File: config.mk
export PLATFORM = asap7
export DESIGN_NAME = stopwatch_display
export DESIGN_NICKNAME = d
export VERILOG_FILES = /design/src/rtl/stopwatch_display.sv
export SDC_FILE = /design/constraint.sdc
export NUM_CORES = 1
export LEC_CHECK = 0
export ABC_AREA = 1
export BUFFER_PORTS_ARGS = -buffer_cell BUFx2_ASAP7_75t_R
export CAP_MARGIN = 20
export CORE_ASPECT_RATIO = 0.6
export CORE_MARGIN = 1.5
export CORE_UTILIZATION = 53
export CORNER = WC
export CTS_CLUSTER_DIAMETER = 15
export DETAILED_ROUTE_END_ITERATION = 10
export PLACE_DENSITY_LB_ADDON = 0.25
export SLEW_MARGIN = 20
export SYNTH_ARGS = -nofsm -noshare
export SYNTH_HDL_FRONTEND = slang
export SYNTH_SLANG_ARGS = --single-unit
File: constraint.sdc
# times in ps, capacitances in fF
create_clock -name clk_in -period 550 [get_ports clk_in]
set_input_delay 82.5 -clock clk_in [delete_from_list [all_inputs] [get_ports clk_in]]
set_output_delay 82.5 -clock clk_in [all_outputs]
set_load 0.5 [all_outputs]
File: src/rtl/stopwatch_display.sv
// stopwatch_display: BCD stopwatch M:SS.t with debounced run/clear buttons and a 4-digit multiplexed 7-segment scan.
module stopwatch_display #(
  parameter int DEB_COUNT = 20
) (
  input  logic        clk_in,
  input  logic        rst,
  input  logic        clk_1kHz,
  input  logic        clk_10Hz,
  input  logic        btn_run,
  input  logic        btn_clr,
  output logic [6:0]  seg,
  output logic        dp,
  output logic [3:0]  an,
  output logic        running,
  output logic [15:0] bcd
);
  logic [1:0] s1k, s10, btn, press, idx;
  logic       d1k, d10, tick_1k, tick_10;
  logic [3:0] tn, su, st, mn, dig;
  logic [6:0] code;
  assign btn = {btn_clr, btn_run};
  assign bcd = {mn, st, su, tn};
  // registered edge detect so every tick lands one full cycle after the synchronizer
  always_ff @(posedge clk_in or posedge rst)
    if (rst) begin
      s1k <= '0;
      s10 <= '0;
      d1k <= 1'b0;
      d10 <= 1'b0;
      tick_1k <= 1'b0;
      tick_10 <= 1'b0;
    end else begin
      s1k <= {s1k[0], clk_1kHz};
      s10 <= {s10[0], clk_10Hz};
      d1k <= s1k[1];
      d10 <= s10[1];
      tick_1k <= s1k[1] & ~d1k;
      tick_10 <= s10[1] & ~d10;
    end
  for (genvar b = 0; b < 2; b++) begin : g_deb
    logic [1:0] s;
    logic       stable, p;
    logic [7:0] cnt;
    assign press[b] = p;
    always_ff @(posedge clk_in or posedge rst)
      if (rst) begin
        s <= '0;
        stable <= 1'b0;
        cnt <= '0;
        p <= 1'b0;
      end else begin
        s <= {s[0], btn[b]};
        p <= 1'b0;
        if (tick_1k) begin
          if (s[1] == stable) cnt <= '0;
          else if (cnt == 8'(DEB_COUNT - 1)) begin
            stable <= s[1];
            cnt <= '0;
            p <= s[1];
          end else cnt <= cnt + 8'd1;
        end
      end
  end
  // clear outranks both the run toggle and a same-cycle increment
  always_ff @(posedge clk_in or posedge rst)
    if (rst) begin
      {mn, st, su, tn} <= '0;
      running <= 1'b0;
    end else if (press[1]) begin
      {mn, st, su, tn} <= '0;
      running <= 1'b0;
    end else begin
      if (press[0]) running <= ~running;
      if (tick_10 && running) begin
        tn <= tn == 4'd9 ? 4'd0 : tn + 4'd1;
        if (tn == 4'd9) begin
          su <= su == 4'd9 ? 4'd0 : su + 4'd1;
          if (su == 4'd9) begin
            st <= st == 4'd5 ? 4'd0 : st + 4'd1;
            if (st == 4'd5) mn <= mn == 4'd9 ? 4'd0 : mn + 4'd1;
          end
        end
      end
    end
  assign dig = bcd[{idx, 2'b00} +: 4];
  always_comb begin
    code = 7'b1111111;
    case (dig)
      4'd0: code = 7'b1000000;
      4'd1: code = 7'b1111001;
      4'd2: code = 7'b0100100;
      4'd3: code = 7'b0110000;
      4'd4: code = 7'b0011001;
      4'd5: code = 7'b0010010;
      4'd6: code = 7'b0000010;
      4'd7: code = 7'b1111000;
      4'd8: code = 7'b0000000;
      4'd9: code = 7'b0010000;
      default: code = 7'b1111111;
    endcase
  end
  always_ff @(posedge clk_in or posedge rst)
    if (rst) begin
      idx <= '0;
      an <= 4'b1110;
      seg <= 7'b1000000;
      dp <= 1'b1;
    end else begin
      idx <= idx + 2'(tick_1k);
      an <= ~(4'b0001 << idx);
      seg <= code;
      dp <= ~idx[0];
    end
endmodule

Word-level counts from Yosys, hierarchy flattened
Memory sizes are Yosys's and may differ from the RTL's. A register that Yosys moved wholly into a read port is not among the register bits.
Index checks and enable logic that the tools add are counted.
{"block": "word_totals", "reg_bits": 56, "latch_bits": 0, "mem_bits_rw": 0, "rom_bits": 112, "inputBits": 6, "output_inout_bits": 29, "word_cells": 90, "mem_count": 1}
{"block": "classes", "add_sub_neg": 7, "n_mul": 0, "n_div": 0, "magnitude_cmp": 0, "eq_ne": 8, "n_shift": 2, "mux": 30, "bitwise": 9, "reduce_logical": 11}
{"name": "(no name shown)", "depth": 16, "width": 7, "rd": 1, "rd_clocked_by_memory_dff": 1, "wr": 0, "line": "88", "source": "case (dig)"}
{"operator": "$mux 4", "n": 18}
{"operator": "$mux 8", "n": 4}
{"operator": "$add 4x1->4 const B", "n": 4}
{"operator": "$add 8x1->8 const B", "n": 2}
{"operator": "$eq 8x5->1 const B", "n": 2}
{"operator": "$shiftx 16x5->4", "n": 1}
{"operator": "$eq 4x4->1 const B", "n": 3}
{"operator": "$reduce_bool 2->1", "n": 5}
{"operator": "$reduce_and 3->1", "n": 3}
{"operator": "$mux 1", "n": 8}
{"operator": "$not 1->1", "n": 6}
{"operator": "$eq 4x3->1 const B", "n": 1}
{"operator": "$not 4->4", "n": 1}
{"operator": "$reduce_and 4->1", "n": 1}
{"operator": "$shl 1x2->4 const A", "n": 1}
{"operator": "$add 2x1->2", "n": 1}
{"operator": "$and 1x1->1", "n": 2}
{"operator": "$eq 1x1->1", "n": 2}
{"operator": "$reduce_and 2->1", "n": 1}
{"operator": "$logic_and 1x1->1", "n": 1}

Depth between registers and ports, before layout
Gate-level depths: netlist (run 1).
{"block": "depth", "depth_word": 7, "depth_mapped": 9, "mapped_depth_nobuf": 8}

Worst setup path before layout (run 1)
Ideal clock, no wire load.
{"block": "synth_path", "kind": "flip-flop to flip-flop", "from": "register idx[0]", "to": "register seg[1]", "setup_ps": 37.5, "t_arrival_ps": 344.9, "required_time_ps": 512.5, "slack_ps": 167.6, "path_stages_with_launch": 9, "n_path_buf": 2, "synth_period_minus_slack_ps": 382.4, "cell_sequence": "DFFASRHQNx1 > BUFx6f > NOR2x2 > INVx1 > AOI21x1 > NOR2x2 > AO21x1 > BUFx6f > OAI21x1"}
{"block": "synth_via", "elab_chain_cells": 1}
{"element": "from (decl)", "line": "17", "source": "logic [1:0] s1k, s10, btn, press, idx;"}
{"element": "from (signal assigned)", "line": "109", "source": "idx <= idx + 2'(tick_1k);"}
{"element": "$shiftx 16x5->4", "line": "85", "source": "assign dig = bcd[{idx, 2'b00} +: 4];"}
{"element": "to (decl)", "line": "11", "source": "output logic [6:0] seg,"}
No other way between the ends.
A chain may end at the register's enable or synchronous reset.

Worst setup path after layout (run 1)
{"block": "layout_path", "from": "register tn[1]", "to": "register mn[0]"}
{"block": "layout_via", "elab_chain_cells": 3}
{"element": "from (decl)", "line": "19", "source": "logic [3:0] tn, su, st, mn, dig;"}
{"element": "from (signal assigned)", "line": "75", "source": "tn <= tn == 4'd9 ? 4'd0 : tn + 4'd1;"}
{"element": "$eq 4x4->1", "line": "76", "source": "if (tn == 4'd9) begin"}
{"element": "$reduce_bool 2->1 (no line)"}
{"element": "$reduce_and 4->1 (no line)"}
{"element": "to (signal assigned)", "line": "80", "source": "if (st == 4'd5) mn <= mn == 4'd9 ? 4'd0 : mn + 4'd1;"}
{"element": "to (decl)", "line": "19"}
No other way between the ends.

==> flow_metrics.tcl, run 1 <==
set metrics [dict create \
    multi_input_area_um2 24.5 \
    die_x_um 15.9 \
    overflow 0 \
    critPathMaxFanout 13 \
    final.setup.tns_ps 0 \
    crit_arrival_ps 505 \
    cts_tree "built" \
    ys_seq_area_share_pct 44.9 \
    fin_crit_sh_pct 80.7 \
    htree_levels 3 \
    clock_sink_count 63 \
    coreArea_um2 97.6 \
    ctsRootBufferMaster "BUFx4" \
    vias_per_cell 6.36 \
    async_flop_share_pct 100 \
    layout_min_cycle_time_ps 444 \
    fin_worst_skew_ps 6.21 \
    power.density_cell_area_nw_per_um2 4040 \
    ant_nets 0 \
    rsz0062_at_grt "false" \
    syn_area_um2 53.2 \
    finalHoldViolations 0 \
    numCtsBuffers 9 \
    ys_ff_latch 63 \
    fin_area_um2 62.0 \
    clockBufferDepth 2 \
    worst_setup_path_end_kind "flop" \
    drt-initial-drc-count 51 \
    slew_headroom_pct 60.2 \
    p_leak_uw 0.698 \
    ir_drop_mv 1.79 \
    rows 28 \
    setup_ws_ps 106 \
    clk_pin_slew_ps 32 \
    diodes 0 \
    gp_congestion 0.560 \
    path_common_cell "NAND2x2" \
    postSynthCellCount 369 \
    area_growth_pct 16.7 \
    postPlaceCellArea_um2 59.2 \
    regArea_um2 23.9 \
    drv_slew 0 \
    instances_no_fill 540 \
    synthFlopType "DFFASRHQNx1" \
    nNetsFinal 485 \
    fmax_mhz 2250 \
    top_layer_used "M5" \
    dp.cells 517 \
    final_cell_mix "63 x DFFASRHQNx1, 63 x TIEHIx1, 46 x INVx1" \
    slowest_delay_ps 135 \
    drive_above_1_share_pct 30.0 \
    wl_m4_um 102 \
    max_cap_violations 0 \
    synth.avg_cell_area_um2 0.144 \
    fillerInstances 512 \
    drt_wl_total_um 915 \
    routed-wl-m3_um 388 \
    grt_pass1_wl_mm 1.50 \
    drc 0 \
    firstDrtPassIters 3 \
    die_h_um 10.8 \
    cp_slowest_cell "DFFASRHQNx1" \
    crit_type "flop to flop" \
    outcome "finished, final reports clean" \
    initial_core_util_pct 54.5 \
    grt_pass1_vias 3009 \
    io_buffers 34 \
    num_io_pins 35 \
    grt_max_degree 51 \
    dieArea_um2 171 \
    grt_usage_pct 6.97 \
    cp-start-kind "flop" \
    drt-m2-wl_um 406 \
    clk_latency_ps 91 \
    path_cells "INVx4 > NOR2x1 > AO21x2 > NAND2x2 > INVx4 > NAND2x2 > NAND2x2 > NAND2x2" \
    dp_hpwl_um 714 \
    vias 3434 \
    synthDistinctLibCells 34 \
    worstPathRequired_ps 611 \
    setup_violations 0 \
    tightest_slew_ps 127 \
    pre_cts_ws_ps 111 \
    postCtsSetupBuffers 0 \
    post_drt_wl_per_cell_um 1.69 \
    synth_warnings 1 \
    hold_path_class "input port to flop" \
]
-- stage by stage --
step                      utilization (%)  power [uW]  hold WS, ps
after floorplan                         -         159         63.6
after global placement               60.7         165         67.4
after detailed placement             60.7         166         68.3
after CTS                            63.0         252         14.1
after global routing                 63.6         259         8.94
final                                63.6         251         15.3
-- state kept, by name, indices dropped and copies added (netlist names), 4 cells and up --
| register | count |
|---|---|
| g_deb.s | 4 |
| mn | 4 |
| seg | 7 |
| tn | 4 |
| an | 4 |
| st | 4 |
| g_deb.cnt | 16 |
| su | 4 |
-- worst max-delay path: cells and delay by family, from the launching register on --
kind	cells	cell delay, ps
compound gates	1	52
buf+inv	2	60
flops	1	135
simple gates	5	164
-- layer usage --
metal	vias up	track usage [%]
M7	-	0
M6	0	0
M5	0	1.22
M4	24	3.12
M3	201	11.4
M2	1897	18.6
M1	1312	-
-- cell families after synthesis --
group / after synthesis / synth area share, %
AO/OA/AOI/OAI: 76 / 15.7
XOR/XNOR: 11 / 3.35
buffers and inverters: 77 / 8.97
flip-flops: 63 / 44.9
other: 1 / 0.0823
AND/OR/NAND/NOR: 141 / 27.0
-- path summary, 6_finish.rpt --
path | startpoint | to | slack, ps | cells after the start
max reg2reg | tn[1] | mn[0] | 106 | 8
min | clk_1kHz | s1k[0] | 15 | 2
min reg2reg | g_deb[1].s[0] | g_deb[1].s[1] | 62 | 1
max in group asynchronous | rst | seg[6] | 377 | 5
min in group asynchronous | rst | su[0] | 29 | 3
max | tn[1] | mn[0] | 106 | 8
-- area by class of cell --
type,count,area share [%]
clock buffers,15,2.99
flip-flops and latches,63,38.5
well taps,56,2.63
multi-input cells,228,39.4
repair buffers,47,6.14
inverters,67,5.74
tie cells,63,4.44
clock inverters,1,0.118
-- repair_timing --
item,CTS,global route
hold endpoints to repair,4,13
resized for setup,0,0
hold buffers,4,1
-- synthesized netlist by cell type (10+ instances only) --
| master | number | area (um2) |
|---|---|---|
| DFFASRHQNx1 | 63 | 23.9 |
| INVx1 | 47 | 2.06 |
| NOR2x1 | 39 | 3.41 |
| OAI21x1 | 31 | 3.62 |
| NAND2x1 | 25 | 2.19 |
| NAND2x2 | 17 | 2.48 |
| AO21x1 | 16 | 1.40 |
| AND2x2 | 14 | 1.22 |
| AND3x1 | 13 | 1.14 |
| AOI21x1 | 13 | 1.52 |
| OR3x1 | 13 | 1.14 |
| INVx2 | 10 | 0.583 |
-- where the power goes --
| part | switching, uW | internal, uW | leakage [uW] |
|---|---|---|---|
| clock network | 37.1 | 48.8 | 0.0338 |
| logic | 38.9 | 24.3 | 0.532 |
| registers | 11.6 | 89.3 | 0.131 |
(Power assumes the default switching activity.)
==> inputs of run 2 (changes only) <==
clock period = 440 ps   (was 550 ps; I/O delays follow)
==> run 2 against run 1 <==
- maximum frequency up 7.9%
- via count up 0.23%
- largest cell class unchanged
- register-to-register slack worse by 77 ps
- sequential share of layout area is 0.11 points lower
- sequential power rose by 23%
- setup slack lost 77 ps
- design area is 0.28% higher
- clock skew fell by 0.18 ps
- critical path type unchanged
==> flow_metrics.tcl, run 2 (synthesized netlist as in run 1, its figures left out) <==
set metrics [dict create \
    io_buffers 34 \
    setup_violations 0 \
    fmax_mhz 2430 \
    crit_arrival_ps 470 \
    htree_levels 3 \
    diodes 0 \
    clk_pin_slew_ps 31 \
    dp_hpwl_um 719 \
    critPathBufInv 2 \
    cp_slowest_cell "DFFASRHQNx1" \
    drc 0 \
    cts_tree "built" \
    worst_setup_path_end_kind "flop" \
    fin_crit_sh_pct 93.5 \
    die_h_um 10.8 \
    grt_max_degree 38 \
    overflow 0 \
    drt-m2-wl_um 386 \
    tightest_slew_ps 183 \
    largestRegisters "g_deb.cnt (16), seg (7)" \
    rows 28 \
    ctsRootBufferMaster "BUFx4" \
    ir_drop_mv 2.31 \
    coreArea_um2 97.6 \
    fin_worst_skew_ps 6.03 \
    grt_pass1_vias 3142 \
    drive_above_1_share_pct 31.1 \
    regArea_um2 23.9 \
    grt_usage_pct 6.89 \
    p_comb_share_pct 27.2 \
    grt_pass1_wl_mm 1.50 \
    rsz0062_at_grt "false" \
    postCtsSetupBuffers 0 \
    crit_type "flop to flop" \
    top_layer_used "M5" \
    slowest_delay_ps 109 \
    clockBufferDepth 2 \
    initial_core_util_pct 54.5 \
    p_leak_uw 0.699 \
    slew_headroom_pct 42.9 \
    clkPwrFrac_pct 32.0 \
    clock_sink_count 63 \
    drv_slew 0 \
    multi_input_area_um2 24.5 \
    layout_min_cycle_time_ps 411 \
    largest_register "g_deb.cnt" \
    path_cells "NOR2x1 > NOR2x2 > INVx2 > NAND2x2 > INVx4 > NAND2x2 > NAND2x2 > NAND2x2" \
    swShare_pct 35.3 \
    drt-initial-drc-count 90 \
    cp_top_family "simple AND/OR/NAND/NOR gates" \
    final.setup.tns_ps 0 \
    outcome "finished, final reports clean" \
    path_common_cell "NAND2x2" \
    gp_congestion 0.547 \
    area_growth_pct 17.0 \
    clk_latency_ps 89 \
    seqPwrFrac_pct 40.8 \
    fillerInstances 516 \
    dieArea_um2 171 \
    routed-wl-m3_um 397 \
    p_sw_uw 107 \
    cp-start-kind "flop" \
    ant_nets 0 \
    final_cell_mix "63 x DFFASRHQNx1, 63 x TIEHIx1, 54 x BUFx2" \
    pre_cts_ws_ps 33.0 \
    finish.utilization_pct 63.7 \
    firstDrtPassIters 2 \
    finalHoldViolations 0 \
    worstPathRequired_ps 499 \
    vias 3442 \
    vias_per_cell 6.28 \
    numCtsBuffers 9 \
    max_cap_violations 0 \
    nNetsFinal 494 \
    post_drt_wl_per_cell_um 1.65 \
    setup_ws_ps 28.6 \
    critPathMaxFanout 8 \
    largest_register_ffs 16 \
    num_io_pins 35 \
    power.density_cell_area_nw_per_um2 4890 \
    die_x_um 15.9 \
    wl_m4_um 102 \
    hold_path_class "input port to async pin" \
    drt_wl_total_um 905 \
    internal_power_uw 196 \
]
run 2: layout make-up:
cell class | count | area share, %
Tie cell | 63 | 4.43
Clock buffer | 13 | 2.53
Multi-Input combinational cell | 228 | 39.3
Timing Repair Buffer | 56 | 6.73
Tap cell | 56 | 2.63
Sequential cell | 63 | 38.4
Inverter | 67 | 5.72
Clock inverter | 2 | 0.234
run 2: metrics by stage:
step	hold slack [ps]	total power [uW]	instances	area (um2)
5_1_grt	15.3	316	548	62.2
2_1_floorplan	47.1	198	431	55.9
3_3_place_gp	67.5	208	525	59.9
4_1_cts	1.00	307	547	62.1
6_report	15.9	304	548	62.2
3_5_place_dp	68.4	209	525	59.9
run 2: worst paths after layout:
| check | depth (start not counted) | slack [ps] | startpoint | end |
|---|---|---|---|---|
| min in group clk_in | 3 | 27 | clk_1kHz | s1k[0] |
| worst min-delay path | 2 | 16 | rst | g_deb[0].cnt[5] |
| worst min register to register | 1 | 62 | g_deb[1].s[0] | g_deb[1].s[1] |
| max in group asynchronous | 3 | 283 | rst | su[2] |
| worst max-delay path | 8 | 29 | running | mn[0] |
| worst max register to register | 8 | 29 | running | mn[0] |
run 2: timing repair:
action                    CTS  global route
hold endpoints to repair    4             1
resized for setup           0             0
hold buffers                7             1
run 2: metal layers:
layer,GRT usage (%),vias to the layer above
M7,0,-
M6,0,0
M5,1.44,0
M4,2.91,28
M3,12.1,210
M2,17.4,1876
M1,-,1328
run 2: power by group through the flow:
stage	logic, uW	clock network [uW]	registers, uW
after floorplan	72.5	0	126
after global placement	81.7	0	126
after detailed placement	82.1	0	127
after CTS	83.2	99.3	124
after global routing	87.3	104	125
final	82.6	97.3	124
run 2: worst reg2reg max path, delay by kind of cell, from the launching register on:
kind	cells	stage delay, ps
AND/OR/NAND/NOR	6	217
flip-flops	1	109
buffers and inverters	2	57
==> inputs of run 3 (changes only) <==
PLACE_DENSITY_LB_ADDON = 0.15   (was 0.25)
==> run 3 against run 2 <==
- first-iteration DRC count is 36% lower
- critical path type unchanged
- highest routed layer unchanged
- via count is 0.46% higher
- maximum frequency is 0.79% lower
==> flow_metrics.tcl, run 3 (synthesized netlist as in run 1, its figures left out) <==
set metrics [dict create \
    diodes 0 \
    setup_ws_ps 25.3 \
    ir_drop_mv 1.89 \
    swShare_pct 36.4 \
    post_drt_wl_per_cell_um 1.67 \
    ant_nets 0 \
    worst_setup_path_end_kind "flop" \
    p_leak_uw 0.700 \
    initial_core_util_pct 54.5 \
    rr_worst_depth 7 \
    internal_power_uw 194 \
    timing.rr.start "idx[0]" \
    fmax_mhz 2410 \
    firstDrtPassIters 4 \
    die_h_um 10.8 \
    p_comb_share_pct 26.2 \
    cp-start-kind "flop" \
    crit_arrival_ps 473 \
    largest_register "g_deb.cnt" \
    dieArea_um2 171 \
    fillerInstances 539 \
    die_x_um 15.9 \
    drv_slew 0 \
    tightest_slew_ps 172 \
    drive_above_1_share_pct 31.4 \
    vias 3458 \
    final.setup.tns_ps 0 \
    pre_cts_ws_ps 26.7 \
    drt_wl_total_um 916 \
    max_cap_violations 0 \
    final_cell_mix "63 x DFFASRHQNx1, 63 x TIEHIx1, 56 x BUFx2" \
    area_growth_pct 17.2 \
    drc 0 \
    worstPathRequired_ps 499 \
    clockBufferDepth 2 \
    grt_usage_pct 6.94 \
    crit_type "flop to flop" \
    clock_sink_count 63 \
    rsz0062_at_grt "false" \
    cp_top_family "flip-flops" \
    finalHoldViolations 0 \
    fin_area_um2 62.3 \
    dp_hpwl_um 713 \
    slew_headroom_pct 46.1 \
    clk_pin_slew_ps 32 \
    htree_levels 3 \
    cts_tree "built" \
    p_sw_uw 112 \
    grt_pass1_wl_mm 1.48 \
    numCtsBuffers 9 \
    setup_violations 0 \
    r2r-end "seg[2]" \
    postPlaceCellArea_um2 59.9 \
    clkPwrFrac_pct 32.7 \
    vias_per_cell 6.29 \
    r2r_slack_ps 25 \
    cp_slowest_cell "DFFASRHQNx1" \
    io_buffers 34 \
    fin_worst_skew_ps 6.29 \
    path_cells "BUFx2 > NOR2x1 > OAI21x1 > NAND2x2 > INVx4 > AO21x1 > NAND2x2" \
    num_io_pins 35 \
    outcome "finished, final reports clean" \
    grt_max_degree 36 \
    nNetsFinal 495 \
    ctsRootBufferMaster "BUFx4" \
    rows 28 \
    seqPwrFrac_pct 41.1 \
    fin_crit_sh_pct 94.2 \
    path_common_cell "NAND2x2" \
    largest_register_ffs 16 \
    overflow 0 \
    clk_latency_ps 91 \
    layout_min_cycle_time_ps 415 \
    gp_congestion 0.566 \
    drt-initial-drc-count 58 \
    largestRegisters "g_deb.cnt (16), seg (7)" \
    hold_path_class "input port to async pin" \
    critPathBufInv 2 \
    coreArea_um2 97.6 \
    grt_pass1_vias 3064 \
    critPathMaxFanout 7 \
    power.density_cell_area_nw_per_um2 4920 \
    slowest_delay_ps 112 \
]
==> run 3: cell type report <==
cell class / instances / area, um2 / area share, %
Clock inverter: 4 / 0.321 / 0.515
Timing Repair Buffer: 57 / 4.23 / 6.79
Clock buffer: 12 / 1.47 / 2.36
Inverter: 67 / 3.56 / 5.71
Tie cell: 63 / 2.76 / 4.42
Sequential cell: 63 / 23.9 / 38.3
Multi-Input combinational cell: 228 / 24.5 / 39.3
Tap cell: 56 / 1.63 / 2.62
==> run 3: worst max-delay path by stage <==
stage            from  endpoint  slack (ps)  cells past startpoint
2_1_floorplan  idx[0]    seg[1]          58                      8
3_3_place_gp   idx[0]    seg[2]          34                      7
3_5_place_dp   idx[0]    seg[2]          27                      7
4_1_cts        idx[0]    seg[2]          24                      7
5_1_grt        idx[0]    seg[2]           4                      7
6_report       idx[0]    seg[2]          25                      7
==> run 3: power groups by stage <==
stage / sequential (uW) / clock (uW) / combinational, uW
3_3_place_gp: 128 / 0 / 78.5
2_1_floorplan: 126 / 0 / 72.5
5_1_grt: 127 / 107 / 85.0
4_1_cts: 126 / 102 / 80.9
6_report: 126 / 100 / 80.2
3_5_place_dp: 129 / 0 / 79.6
==> run 3: worst reg2reg max path: cells and delay by family, from the launching register on <==
kind / cells / stage delay [ps]
AND/OR/NAND/NOR: 3 / 97
flip-flops: 1 / 112
buffers and inverters: 2 / 87
AO/OA/AOI/OAI: 2 / 89
==> run 3: per-layer routing <==
layer | wire length (um) | GRT usage (%) | share of wire, % | vias to the layer above
M7 | 0 | 0 | 0 | -
M6 | 0 | 0 | 0 | 0
M5 | 18 | 1.69 | 2.0 | 0
M4 | 105 | 2.80 | 11 | 27
M3 | 400 | 11.9 | 44 | 186
M2 | 391 | 17.8 | 43 | 1912
M1 | - | - | - | 1333
==> run 3: repair_timing <==
item                                    CTS  global route
gates resized for setup                   0             0
hold buffers                              8             0
hold endpoints to repair                  4             0
setup buffers                             0             0
endpoints found under the setup margin    0             0
==> run 3: metrics by stage <==
| step | power [uW] | cells | hold WS [ps] | utilization [%] |
|---|---|---|---|---|
| finish | 306 | 550 | 14.7 | 63.9 |
| floorplan | 198 | 431 | 47.1 | - |
| CTS | 309 | 550 | 12.8 | 63.9 |
| detailed placement | 208 | 526 | 68.0 | 61.4 |
| global route | 319 | 550 | 11.4 | 63.9 |
| global placement | 207 | 526 | 67.6 | 61.4 |
